==> src/rtl/lpm_nco_sweep_pkg.sv <==
// Shared types and default widths for the NCO frequency-sweep controller.
// Latency: n/a (declarations only).
// Backpressure: n/a.
package lpm_nco_sweep_pkg;

  localparam int APR_DEF = 32;
  localparam int DWW_DEF = 16;

  typedef enum logic [2:0] {
    IDLE  = 3'd0,
    LOAD  = 3'd1,
    DWELL = 3'd2,
    STEP  = 3'd3,
    DONE  = 3'd4
  } sweep_state_e;

endpackage

==> src/rtl/lpm_nco_sweep_step.sv <==
// Next-point calculator: advances cur toward stop by step, clamping exactly onto stop.
// Latency: purely combinational.
// Backpressure: none.
module lpm_nco_sweep_step
  import lpm_nco_sweep_pkg::*;
#(
  parameter int APR = APR_DEF
) (
  input  logic [APR-1:0] cur_i,
  input  logic [APR-1:0] stop_i,
  input  logic [APR-1:0] step_i,
  input  logic           dir_i,    // 1 = ramp up, 0 = ramp down
  output logic [APR-1:0] nxt_o,
  output logic           final_o
);

  // Remaining distance to the stop word, one guard bit wide so it can never wrap.
  logic [APR:0] gap;
  logic         clamp;

  // Clamp to stop whenever one more step would reach or pass it; a negative gap
  // (cur already beyond stop) is treated as arrival as well.
  always_comb begin
    gap     = dir_i ? ({1'b0, stop_i} - {1'b0, cur_i})
                    : ({1'b0, cur_i} - {1'b0, stop_i});
    clamp   = gap[APR] || (gap <= {1'b0, step_i});
    if (clamp) begin
      nxt_o = stop_i;
    end else if (dir_i) begin
      nxt_o = cur_i + step_i;
    end else begin
      nxt_o = cur_i - step_i;
    end
    final_o = (cur_i == stop_i) || (step_i == '0);
  end

endmodule

==> src/rtl/lpm_nco_sweep_ctrl.sv <==
// Linear frequency-sweep controller feeding the NCO phase increment; optional
// triangle mode under SWEEP_TRIANGLE_EN. Latency: start -> first point 2 edges,
// each point held max(dwell,1)+1 cycles. Backpressure: none; start ignored while busy.
module lpm_nco_sweep_ctrl
  import lpm_nco_sweep_pkg::*;
#(
  parameter int APR = APR_DEF,
  parameter int DWW = DWW_DEF
) (
  input  logic           clk,
  input  logic           reset_n,
  input  logic           start,
  input  logic           abort,
  input  logic [APR-1:0] f_start,
  input  logic [APR-1:0] f_stop,
  input  logic [APR-1:0] f_step,
  input  logic [DWW-1:0] dwell,
  input  logic           cont,
  output logic [APR-1:0] phi_inc_o,
  output logic           step_stb,
  output logic           busy,
  output logic           done
);

  sweep_state_e   state_q, state_d;

  // Shadow copies of the sweep parameters, frozen at LOAD.
  logic [APR-1:0] stop_q;
  logic [APR-1:0] step_q;
  logic [DWW-1:0] dwell_q;       // already max(dwell,1)-1, ready to reload
  logic           dir_q;         // 1 = up
  logic [DWW-1:0] cnt_q;

  // Registered outputs.
  logic [APR-1:0] phi_q, phi_d;
  logic           stb_q, stb_d;
  logic           busy_q, busy_d;
  logic           done_q, done_d;

  logic [APR-1:0] nxt;
  logic           is_final;
  logic           turn;          // bounce at the endpoint instead of finishing
  logic [DWW-1:0] dwell_ld;

`ifdef SWEEP_TRIANGLE_EN
  logic [APR-1:0] start_q;       // needed to swap endpoints on each turn
  assign turn = cont;
`else
  logic unused_cont;
  assign unused_cont = cont;
  assign turn        = 1'b0;
`endif

  // A dwell of zero behaves as one cycle.
  assign dwell_ld = (dwell == '0) ? '0 : dwell - DWW'(1);

  lpm_nco_sweep_step #(.APR(APR)) u_step (
    .cur_i   (phi_q),
    .stop_i  (stop_q),
    .step_i  (step_q),
    .dir_i   (dir_q),
    .nxt_o   (nxt),
    .final_o (is_final)
  );

  // State register.
  always_ff @(posedge clk or negedge reset_n) begin
    if (!reset_n) begin
      state_q <= IDLE;
    end else begin
      state_q <= state_d;
    end
  end

  // Next-state logic; abort beats every other transition.
  always_comb begin
    state_d = state_q;
    case (state_q)
      IDLE:  if (start && !abort) state_d = LOAD;
      LOAD:  state_d = abort ? IDLE : DWELL;
      DWELL: begin
        if (abort) begin
          state_d = IDLE;
        end else if (cnt_q == '0) begin
          state_d = (is_final && !turn) ? DONE : STEP;
        end
      end
      STEP:  state_d = abort ? IDLE : DWELL;
      DONE:  state_d = IDLE;
      default: state_d = IDLE;
    endcase
  end

  // Output next-values; an abort freezes phi and suppresses every pulse.
  always_comb begin
    phi_d  = phi_q;
    stb_d  = 1'b0;
    busy_d = 1'b0;
    done_d = 1'b0;
    if (!abort) begin
      case (state_q)
        LOAD: begin
          phi_d  = f_start;
          stb_d  = 1'b1;
          busy_d = 1'b1;
        end
        DWELL: busy_d = 1'b1;
        STEP: begin
          phi_d  = nxt;
          stb_d  = 1'b1;
          busy_d = 1'b1;
        end
        DONE: done_d = 1'b1;
        default: ;
      endcase
    end
  end

  // Output registers.
  always_ff @(posedge clk or negedge reset_n) begin
    if (!reset_n) begin
      phi_q  <= '0;
      stb_q  <= 1'b0;
      busy_q <= 1'b0;
      done_q <= 1'b0;
    end else begin
      phi_q  <= phi_d;
      stb_q  <= stb_d;
      busy_q <= busy_d;
      done_q <= done_d;
    end
  end

  // Shadow parameters and dwell counter.
  always_ff @(posedge clk or negedge reset_n) begin
    if (!reset_n) begin
      stop_q  <= '0;
      step_q  <= '0;
      dwell_q <= '0;
      dir_q   <= 1'b1;
      cnt_q   <= '0;
`ifdef SWEEP_TRIANGLE_EN
      start_q <= '0;
`endif
    end else begin
      case (state_q)
        LOAD: begin
          stop_q  <= f_stop;
          step_q  <= f_step;
          dwell_q <= dwell_ld;
          cnt_q   <= dwell_ld;
          dir_q   <= (f_stop >= f_start);
`ifdef SWEEP_TRIANGLE_EN
          start_q <= f_start;
`endif
        end
        DWELL: begin
          if (cnt_q != '0) begin
            cnt_q <= cnt_q - DWW'(1);
          end
`ifdef SWEEP_TRIANGLE_EN
          else if (is_final && cont && !abort) begin
            start_q <= stop_q;
            stop_q  <= start_q;
            dir_q   <= !dir_q;
          end
`endif
        end
        STEP: cnt_q <= dwell_q;
        default: ;
      endcase
    end
  end

  assign phi_inc_o = phi_q;
  assign step_stb  = stb_q;
  assign busy      = busy_q;
  assign done      = done_q;

endmodule

==> config.mk <==
export PLATFORM = asap7
export DESIGN_NAME = lpm_nco_sweep_ctrl
export DESIGN_NICKNAME = d
export VERILOG_FILES = /design/src/rtl/lpm_nco_sweep_pkg.sv /design/src/rtl/lpm_nco_sweep_step.sv /design/src/rtl/lpm_nco_sweep_ctrl.sv
export SDC_FILE = /design/constraint.sdc
export NUM_CORES = 1
export LEC_CHECK = 0
export BUFFER_PORTS_ARGS = -buffer_cell BUFx2_ASAP7_75t_R
export CORE_UTILIZATION = 50
export CORNER = TC
export DETAILED_ROUTE_END_ITERATION = 8
export PLACE_DENSITY_LB_ADDON = 0.2
export SETUP_SLACK_MARGIN = 40.0
export SLEW_MARGIN = 20
export SYNTH_ARGS = -nofsm -noshare
export SYNTH_HDL_FRONTEND = slang
export SYNTH_SLANG_ARGS = --single-unit
==> constraint.sdc <==
# times in ps, capacitances in fF
create_clock -name clk -period 1150 [get_ports clk]
set_input_delay 57.5 -clock clk [delete_from_list [all_inputs] [get_ports clk]]
set_output_delay 57.5 -clock clk [all_outputs]
set_load 2 [all_outputs]
=== Word level (Yosys, flattened, before mapping) ===
Index checks and enable logic that the tools add are counted.
Widths: inputs -> output; s select.

* Flip-flop bits (word level): 135
* Bits of input ports: 117
* Output and inout bits: 35
* Logic and storage cells: 62

* Add/sub/neg operators: 6
* Magnitude comparators: 2
* Equality and inequality tests: 8
* Multiplexer cells: 19
* Bitwise logic cells: 1
* Reduce and logical (&&, ||, !) cells: 16

{| class="wikitable"
|+ Operator list
! cell !! count
|-
| $sub 32x32->33 || 2
|-
| $mux 32 || 2
|-
| $pmux 32 s2 || 1
|-
| $pmux 16 s3 || 1
|-
| $le 33x32->1 || 1
|-
| $mux 33 || 1
|-
| $add 32x32->32 || 1
|-
| $eq 32x32->1 || 1
|-
| $ge 32x32->1 || 1
|-
| $logic_not 16->1 || 2
|-
| $logic_not 32->1 || 1
|-
| $mux 16 || 2
|-
| $sub 16x1->16 const B || 2
|-
| $sub 32x32->32 || 1
|-
| $reduce_bool 16->1 || 1
|-
| $mux 3 || 4
|-
| $pmux 3 s3 || 1
|-
| $eq 3x2->1 const B || 2
|-
| $mux 1 || 6
|-
| $reduce_and 2->1 || 3
|-
| $ne 2x2->1 const B || 2
|-
| $eq 3x1->1 const B || 1
|-
| $eq 3x3->1 const B || 1
|-
| $logic_not 3->1 || 1
|-
| other kinds (10) || 11
|}

=== Depth between registers and ports, before layout ===
Gate-level depths: netlist (run 1).

* Word-level depth: 6
* Mapped depth: 19
* Depth with buffers taken out: 18

=== Modules after synthesis ===
From an unflattened synthesis (run 1), not the netlist that was laid out.

* Cell total of the unflattened synthesis: 2168
* Area, all modules: 261.099 um2

{| class="wikitable"
|+ Modules (own cells, without submodules)
! module !! times used !! cells an instance !! area an instance (um2) !! sequential area each (um2)
|-
| lpm_nco_sweep_step || 1 || 1342 || 148.060 || 0.000
|-
| lpm_nco_sweep_ctrl || 1 || 826 || 113.039 || 51.176
|}

=== Worst setup path after synthesis (run 1) ===
OpenSTA, ideal clock, no wires.

* Kind: register -> register
* From: register step_q[2]
* To: register phi_q[30], in the netlist phi_inc_o[30]
* Data arrival time: 617.1 ps
* Data required time: 1124.2 ps
* Slack: 507.0 ps
* Cell stages (with the launch flop): 20
* Buffers on the path: 2
* Period minus slack after synthesis: 643.0 ps
* Path through: DFFASRHQNx1 > BUFx2 > AND5x1 > BUFx2 > NAND2x1 > OA211x2 > AND4x1 > AO221x1 > AO21x1 > AO21x1 > AOI21x1 > OA31x2 > OA211x2 > INVx1 > FAx1 > XOR2x2 > XNOR2x2 > AND5x1 > AOI211x1 > AOI21x1

* Word-level cells in the longest chain between the ends: 4
* Elaborated cells between the ends (all ways): 7
* Classes of those cells: add/sub (2); order compare (1); mux (3); reduce/logical (1)

{| class="wikitable"
|+ RTL lines
! what !! RTL line !! text
|-
| from (decl) || lpm_nco_sweep_ctrl.sv:29 || <nowiki>logic [APR-1:0] step_q;</nowiki>
|-
| from (signal assigned) || lpm_nco_sweep_ctrl.sv:149 || <nowiki>step_q <= f_step;</nowiki>
|-
| $sub 32x32->32 (tied with other cells) || lpm_nco_sweep_step.sv:32 || <nowiki>nxt_o = cur_i - step_i;</nowiki>
|-
| $mux 32 / $logic_or 1x1->1 (equally long branches) || lpm_nco_sweep_step.sv:29, lpm_nco_sweep_step.sv:26 ||
|-
| $mux 32 * || lpm_nco_sweep_step.sv:27 || <nowiki>if (clamp) begin</nowiki>
|-
| $pmux 32 s2 * || lpm_nco_sweep_ctrl.sv:101 || <nowiki>case (state_q)</nowiki>
|-
| to (signal assigned) || lpm_nco_sweep_ctrl.sv:127 || <nowiki>phi_q <= phi_d;</nowiki>
|-
| to (decl) || lpm_nco_sweep_ctrl.sv:35 || <nowiki>logic [APR-1:0] phi_q, phi_d;</nowiki>
|}

Every way passes the cells marked *; elsewhere a longest branch is shown, timed or not.
A chain may end at the register's enable or synchronous reset.

=== Final worst setup path (run 1) ===
* From: register phi_q[5], in the netlist phi_inc_o[5]
* To: register phi_q[11], in the netlist phi_inc_o[11]

* Word-level cells in the longest chain between the ends: 6
* Elaborated cells between the ends (all ways): 10
* Classes of those cells: add/sub (4); order compare (1); mux (4); reduce/logical (1)

{| class="wikitable"
|+ RTL lines
! what !! RTL line !! text
|-
| $sub 32x32->33, on equally long branches || lpm_nco_sweep_step.sv:25, lpm_nco_sweep_step.sv:24 ||
|-
| $mux 33 || lpm_nco_sweep_step.sv:24 || <nowiki>gap = dir_i ? ({1'b0, stop_i} - {1'b0, cur_i})</nowiki>
|-
| $le 33x32->1 || lpm_nco_sweep_step.sv:26 || <nowiki>clamp = gap[APR] || (gap <= {1'b0, step_i});</nowiki>
|-
| $logic_or 1x1->1 || lpm_nco_sweep_step.sv:26 ||
|-
| $mux 32 * || lpm_nco_sweep_step.sv:27 ||
|-
| $pmux 32 s2 * || lpm_nco_sweep_ctrl.sv:101 ||
|}

Marked as above.

==> results_dict.tcl, run 1 <==
set metrics [dict create \
    outcome "finished, final reports clean" \
    worstPathRequired_ps 1211 \
    drc 0 \
    cts_resized 0 \
    nFillCells 2810 \
    htreeDepth 4 \
    synth_area_leader_cell "DFFASRHQNx1" \
    setup_slack_ps 239.4 \
    grt_max_degree 89 \
    hold_path_class "in -> reg" \
    tritoncts "done" \
    slew_headroom 0.2851 \
    die_height_um 24.77 \
    clock.fmax_ghz 1.098 \
    dp_hpwl_um 5513 \
    vias_per_cell 8.865 \
    fin_skew_ps 9.481 \
    drv_slew 0 \
    stdcell_area_um2 280.2 \
    syn_area_um2 259.3 \
    antenna_left 0 \
    syn_avg_cell_area_um2 0.1225 \
    synth_top_area_share 0.1974 \
    cts_buffers 17 \
    worst_pin_slew_ps 228.8 \
    cts.reportedPaths.clkPinSlew_ps 16 \
    wl_m2_um 2638 \
    synth_ff_type "DFFASRHQNx1" \
    cp_max_fo 33 \
    clk_path_buf_depth 2 \
    initial_core_util 0.5029 \
    overflow 0 \
    postCtsSetupBuffers 0 \
    min_from "f_step[6]" \
    place_ws_ps 271.5 \
    drive_above_1_share 0.3979 \
    num_rows 84 \
    crit_chain "INVx1 > NAND2x1 > AND3x1 > NOR3x1 > AO22x1 > AND4x1 > OR5x1 > XOR2x2 > OA211x2 > AND3x1 > OA211x2 > OR5x2 > NAND2x2 > OA21x2 > AO221x1" \
    drt-initial-drc-count 639 \
    totalWireLength_um 7262 \
    wire_per_inst_um 2.911 \
    max_stage_delay_ps 113 \
    grt_usage 0.1400 \
    antenna-diode-count 0 \
    r2r_cells 15 \
    dr.pass1.iters 4 \
    gp_congestion 0.6441 \
    whs_path_depth 3 \
    die_area_um2 613.7 \
    core_area_um2 515.6 \
    clk_latency_ps 86 \
    place_area_um2 271.3 \
    ios 152 \
    wl_m3_um 3435 \
    slowest_stage "NAND2x2" \
    netlist_instances 2117 \
    vias 22120 \
    fin_nets 2433 \
    fin_crit_sh 0.7918 \
    period_minus_slack_ps 910.6 \
    top_layer "M6" \
    grt_pass1_wl_um 10710 \
    postSynth.asyncResetShare 1.000 \
    die_w_um 24.77 \
    yosys_warnings 1 \
    cp-end-kind "flip-flop" \
    tns_ps 0 \
    layout_common_cells "AO21x1, AND2x2, BUFx2, NAND2x1, INVx1" \
    clkSinkCount 135 \
    cp_data_arrival_time_ps 971 \
    rr_endpoint "phi_inc_o[11]$_DFFE_PN0P_" \
    area_delta_synth_final_pct 8.075 \
    hold_end "step_q[6]$_DFFE_PN0P_" \
    hold_viol_final 0 \
    root_buffer "BUFx8" \
    portBuffers 150 \
    finalSetupViolCount 0 \
    max_cap_violations 0 \
    grt_pass1_vias 19250 \
    rsz0062_at_grt "false" \
    regToRegSetupSlack_ps 239 \
    final_common_cell "AO21x1" \
    synthTopCellsByArea "DFFASRHQNx1, XNOR2x2, AO21x1" \
    synth_seq_cells 135 \
    routed-wl-m4_um 1030 \
    critPathKind "reg -> reg" \
    start_kind "flip-flop" \
    synth-seq-area-share 0.1974 \
    worstReg2RegStart "phi_inc_o[5]$_DFFE_PN0P_" \
    yosysUniqueCellTypes 51 \
]
-- metal layers --
layer,vias up,track usage
M1,7863,-
M2,12420,0.3302
M3,1665,0.2750
M4,168,0.04990
M5,2,0.02711
M6,0,0
M7,-,0
-- state kept, by name, summed over array words and instances, names as in the netlist --
name / flops
busy: 1
step_q: 32
done: 1
step_stb: 1
dir_q: 1
stop_q: 32
dwell_q: 16
cnt_q: 16
state_q: 3
phi_inc_o: 32
-- synthesized netlist by cell type, types with 48 or more instances --
| library cell | number |
|---|---|
| DFFASRHQNx1 | 135 |
| AND2x2 | 200 |
| OR3x1 | 74 |
| OA21x2 | 79 |
| BUFx2 | 108 |
| NAND2x1 | 156 |
| OA211x2 | 60 |
| NOR2x1 | 48 |
| AO21x1 | 205 |
| OR2x2 | 54 |
| XNOR2x2 | 144 |
| INVx1 | 156 |
| AND3x1 | 100 |
| AOI21x1 | 66 |
-- critical path, delay by kind of cell (launching register included) --
family	cells	cell delay, ps
buffers and inverters	1	75
AOI/OAI and AO/OA	5	192
DFF	1	103
xor gates and xnor gates	1	32
and+or+nand+nor	8	445
-- repair_timing --
action,CTS,global route
hold buffers,13,3
endpoints found under the setup margin,0,0
hold endpoints to repair,14,26
-- through the flow --
stage | instances | utilization | hold WS [ps]
after floorplan | 2251 | - | 30.83
after global placement | 2445 | 0.5261 | 56.09
after detailed placement | 2445 | 0.5261 | 56.58
after CTS | 2490 | 0.5418 | 3.148
after global routing | 2495 | 0.5435 | 5.421
final | 2495 | 0.5435 | 7.183
-- worst max-delay path by stage --
stage	from	to	slack, ps	cells after the start
final	phi_inc_o[5]$_DFFE_PN0P_	phi_inc_o[11]$_DFFE_PN0P_	239	15
after detailed placement	phi_inc_o[5]$_DFFE_PN0P_	phi_inc_o[4]$_DFFE_PN0P_	272	15
after floorplan	step_q[2]$_DFFE_PN0P_	phi_inc_o[30]$_DFFE_PN0P_	507	19
after CTS	phi_inc_o[5]$_DFFE_PN0P_	phi_inc_o[11]$_DFFE_PN0P_	264	15
after global placement	phi_inc_o[5]$_DFFE_PN0P_	phi_inc_o[18]$_DFFE_PN0P_	280	15
after global routing	phi_inc_o[5]$_DFFE_PN0P_	phi_inc_o[11]$_DFFE_PN0P_	228	15
-- cell type report --
class	instances	area (µm²)	area share
sequential	135	51.18	0.1826
clock buffer	21	5.599	0.01998
clock inverter	11	1.560	0.005567
multi-input combinational	1679	189.8	0.6775
inverter	169	7.625	0.02721
tap	168	4.899	0.01748
timing repair buffer	177	13.62	0.04860
tie	135	5.905	0.02107
-- cells by family after synthesis --
group	count (synthesis)	share of synthesized area
adders and majority gates	48	0.02485
xor gates and xnor gates	189	0.1171
other	1	0.0001687
AOI/OAI and AO/OA	686	0.3197
DFF	135	0.1974
buffers and inverters	302	0.07029
and+or+nand+nor	756	0.2705
Power of run 1 is left out: the tool's default activity adds up to more than one toggle a clock period on the data nets, which glitch-free logic cannot reach.
==> run 2, diff against run 1 <==
Clock period 1150 ps to 881 ps, I/O delays scaled along.
==> results_dict.tcl, run 2 (synthesis gave the netlist of run 1 again) <==
set metrics [dict create \
    outcome "finished, final reports clean" \
    grt_usage 0.1424 \
    fin_skew_ps 15.40 \
    cts.reportedPaths.clkPinSlew_ps 15 \
    die_w_um 24.77 \
    drc 0 \
    hold_path_class "in -> reg" \
    die_area_um2 613.7 \
    portBuffers 150 \
    start_kind "flip-flop" \
    slew_headroom 0.2412 \
    num_rows 84 \
    finalSetupViolCount 0 \
    initial_core_util 0.5029 \
    totalWireLength_um 7367 \
    rsz0062_at_grt "false" \
    place_area_um2 272.0 \
    wl_m3_um 3529 \
    gp_congestion 0.6487 \
    ios 152 \
    tritoncts "done" \
    grt_pass1_wl_um 10950 \
    holdBufCountCts 77 \
    period_minus_slack_ps 821.5 \
    wire_per_inst_um 2.859 \
    max_cap_violations 0 \
    stdcell_area_um2 287.7 \
    grt_max_degree 94 \
    clk_path_buf_depth 2 \
    htreeDepth 4 \
    antenna-diode-count 0 \
    area_delta_synth_final_pct 10.95 \
    drive_above_1_share 0.4184 \
    die_height_um 24.77 \
    antenna_left 0 \
    worstPathRequired_ps 940 \
    fin_crit_sh 0.9325 \
    fin_nets 2515 \
    clkSinkCount 135 \
    cp-end-kind "flip-flop" \
    drv_slew 0 \
    tns_ps 0 \
    critPathKind "reg -> reg" \
    root_buffer "BUFx8" \
    core_area_um2 515.6 \
    dp_hpwl_um 5599 \
    layout_common_cells "BUFx2, AO21x1, AND2x2, NAND2x1, INVx1" \
    postCtsSetupBuffers 0 \
    vias 22360 \
    wl_m2_um 2701 \
    clk_latency_ps 91 \
    cts_buffers 17 \
    cp_data_arrival_time_ps 880 \
    clock.fmax_ghz 1.217 \
    overflow 0 \
    hold_viol_final 0 \
    drt-initial-drc-count 545 \
    vias_per_cell 8.676 \
    dr.pass1.iters 4 \
    cp_max_fo 28 \
    final_common_cell "BUFx2" \
    routed-wl-m4_um 991 \
    cts_resized 0 \
    nFillCells 2794 \
    worst_pin_slew_ps 242.8 \
    grt_pass1_vias 19550 \
]
-- run 2: area by class of cell --
| class | count | area (µm²) | area share |
|---|---|---|---|
| Timing Repair Buffer | 259 | 20.00 | 0.06953 |
| Clock buffer | 19 | 5.686 | 0.01976 |
| Clock inverter | 13 | 2.552 | 0.008869 |
| Multi-Input combinational cell | 1679 | 189.8 | 0.6599 |
| Tap cell | 168 | 4.899 | 0.01703 |
| Sequential cell | 135 | 51.18 | 0.1779 |
| Tie cell | 135 | 5.905 | 0.02053 |
| Inverter | 169 | 7.625 | 0.02651 |
-- run 2: worst max-delay path: stages (launching register included) --
cell	delay [ps]
DFFASRHQNx1	87
INVx1	61
OA211x2	66
OA21x2	26
OA22x2	37
OA31x2	29
OAI22x1	40
OA21x2	36
XNOR2x2	38
OA211x2	38
AND3x1	18
OA211x2	36
OR5x2	86
NAND2x2	98
OA21x2	48
AO221x1	24
-- run 2: layer usage --
layer / GRT usage / up-vias / part of all wire
M1: - / 8025 / -
M2: 0.3431 / 12390 / 0.37
M3: 0.2833 / 1797 / 0.48
M4: 0.04176 / 150 / 0.13
M5: 0.02389 / 2 / 0.019
M6: 0 / 0 / 0
M7: 0 / - / 0
-- run 2: worst paths after layout --
check	startpoint	end	slack, ps	depth (start not counted)
max	phi_inc_o[6]$_DFFE_PN0P_	phi_inc_o[8]$_DFFE_PN0P_	59	15
min	f_start[23]	phi_inc_o[23]$_DFFE_PN0P_	3	4
min reg2reg	dwell_q[10]$_DFFE_PN0P_	dwell_q[10]$_DFFE_PN0P_	56	1
min in group asynchronous	reset_n	step_q[10]$_DFFE_PN0P_	10	4
max reg2reg	phi_inc_o[6]$_DFFE_PN0P_	phi_inc_o[8]$_DFFE_PN0P_	59	15
max in group asynchronous	reset_n	dir_q$_DFFE_PN1P_	630	6
-- run 2: per-stage QoR --
stage          utilization  hold slack [ps]  worst slack, ps  std cells
2_1_floorplan            -            17.38            238.1       2251
3_5_place_dp        0.5275            56.87            80.46       2451
6_report            0.5580            3.340            59.48       2577
4_1_cts             0.5543          0.03390            75.71       2560
5_1_grt             0.5580          0.05395            45.86       2577
3_3_place_gp        0.5275            55.91            81.40       2451
Power of run 2 is left out for the same reason.
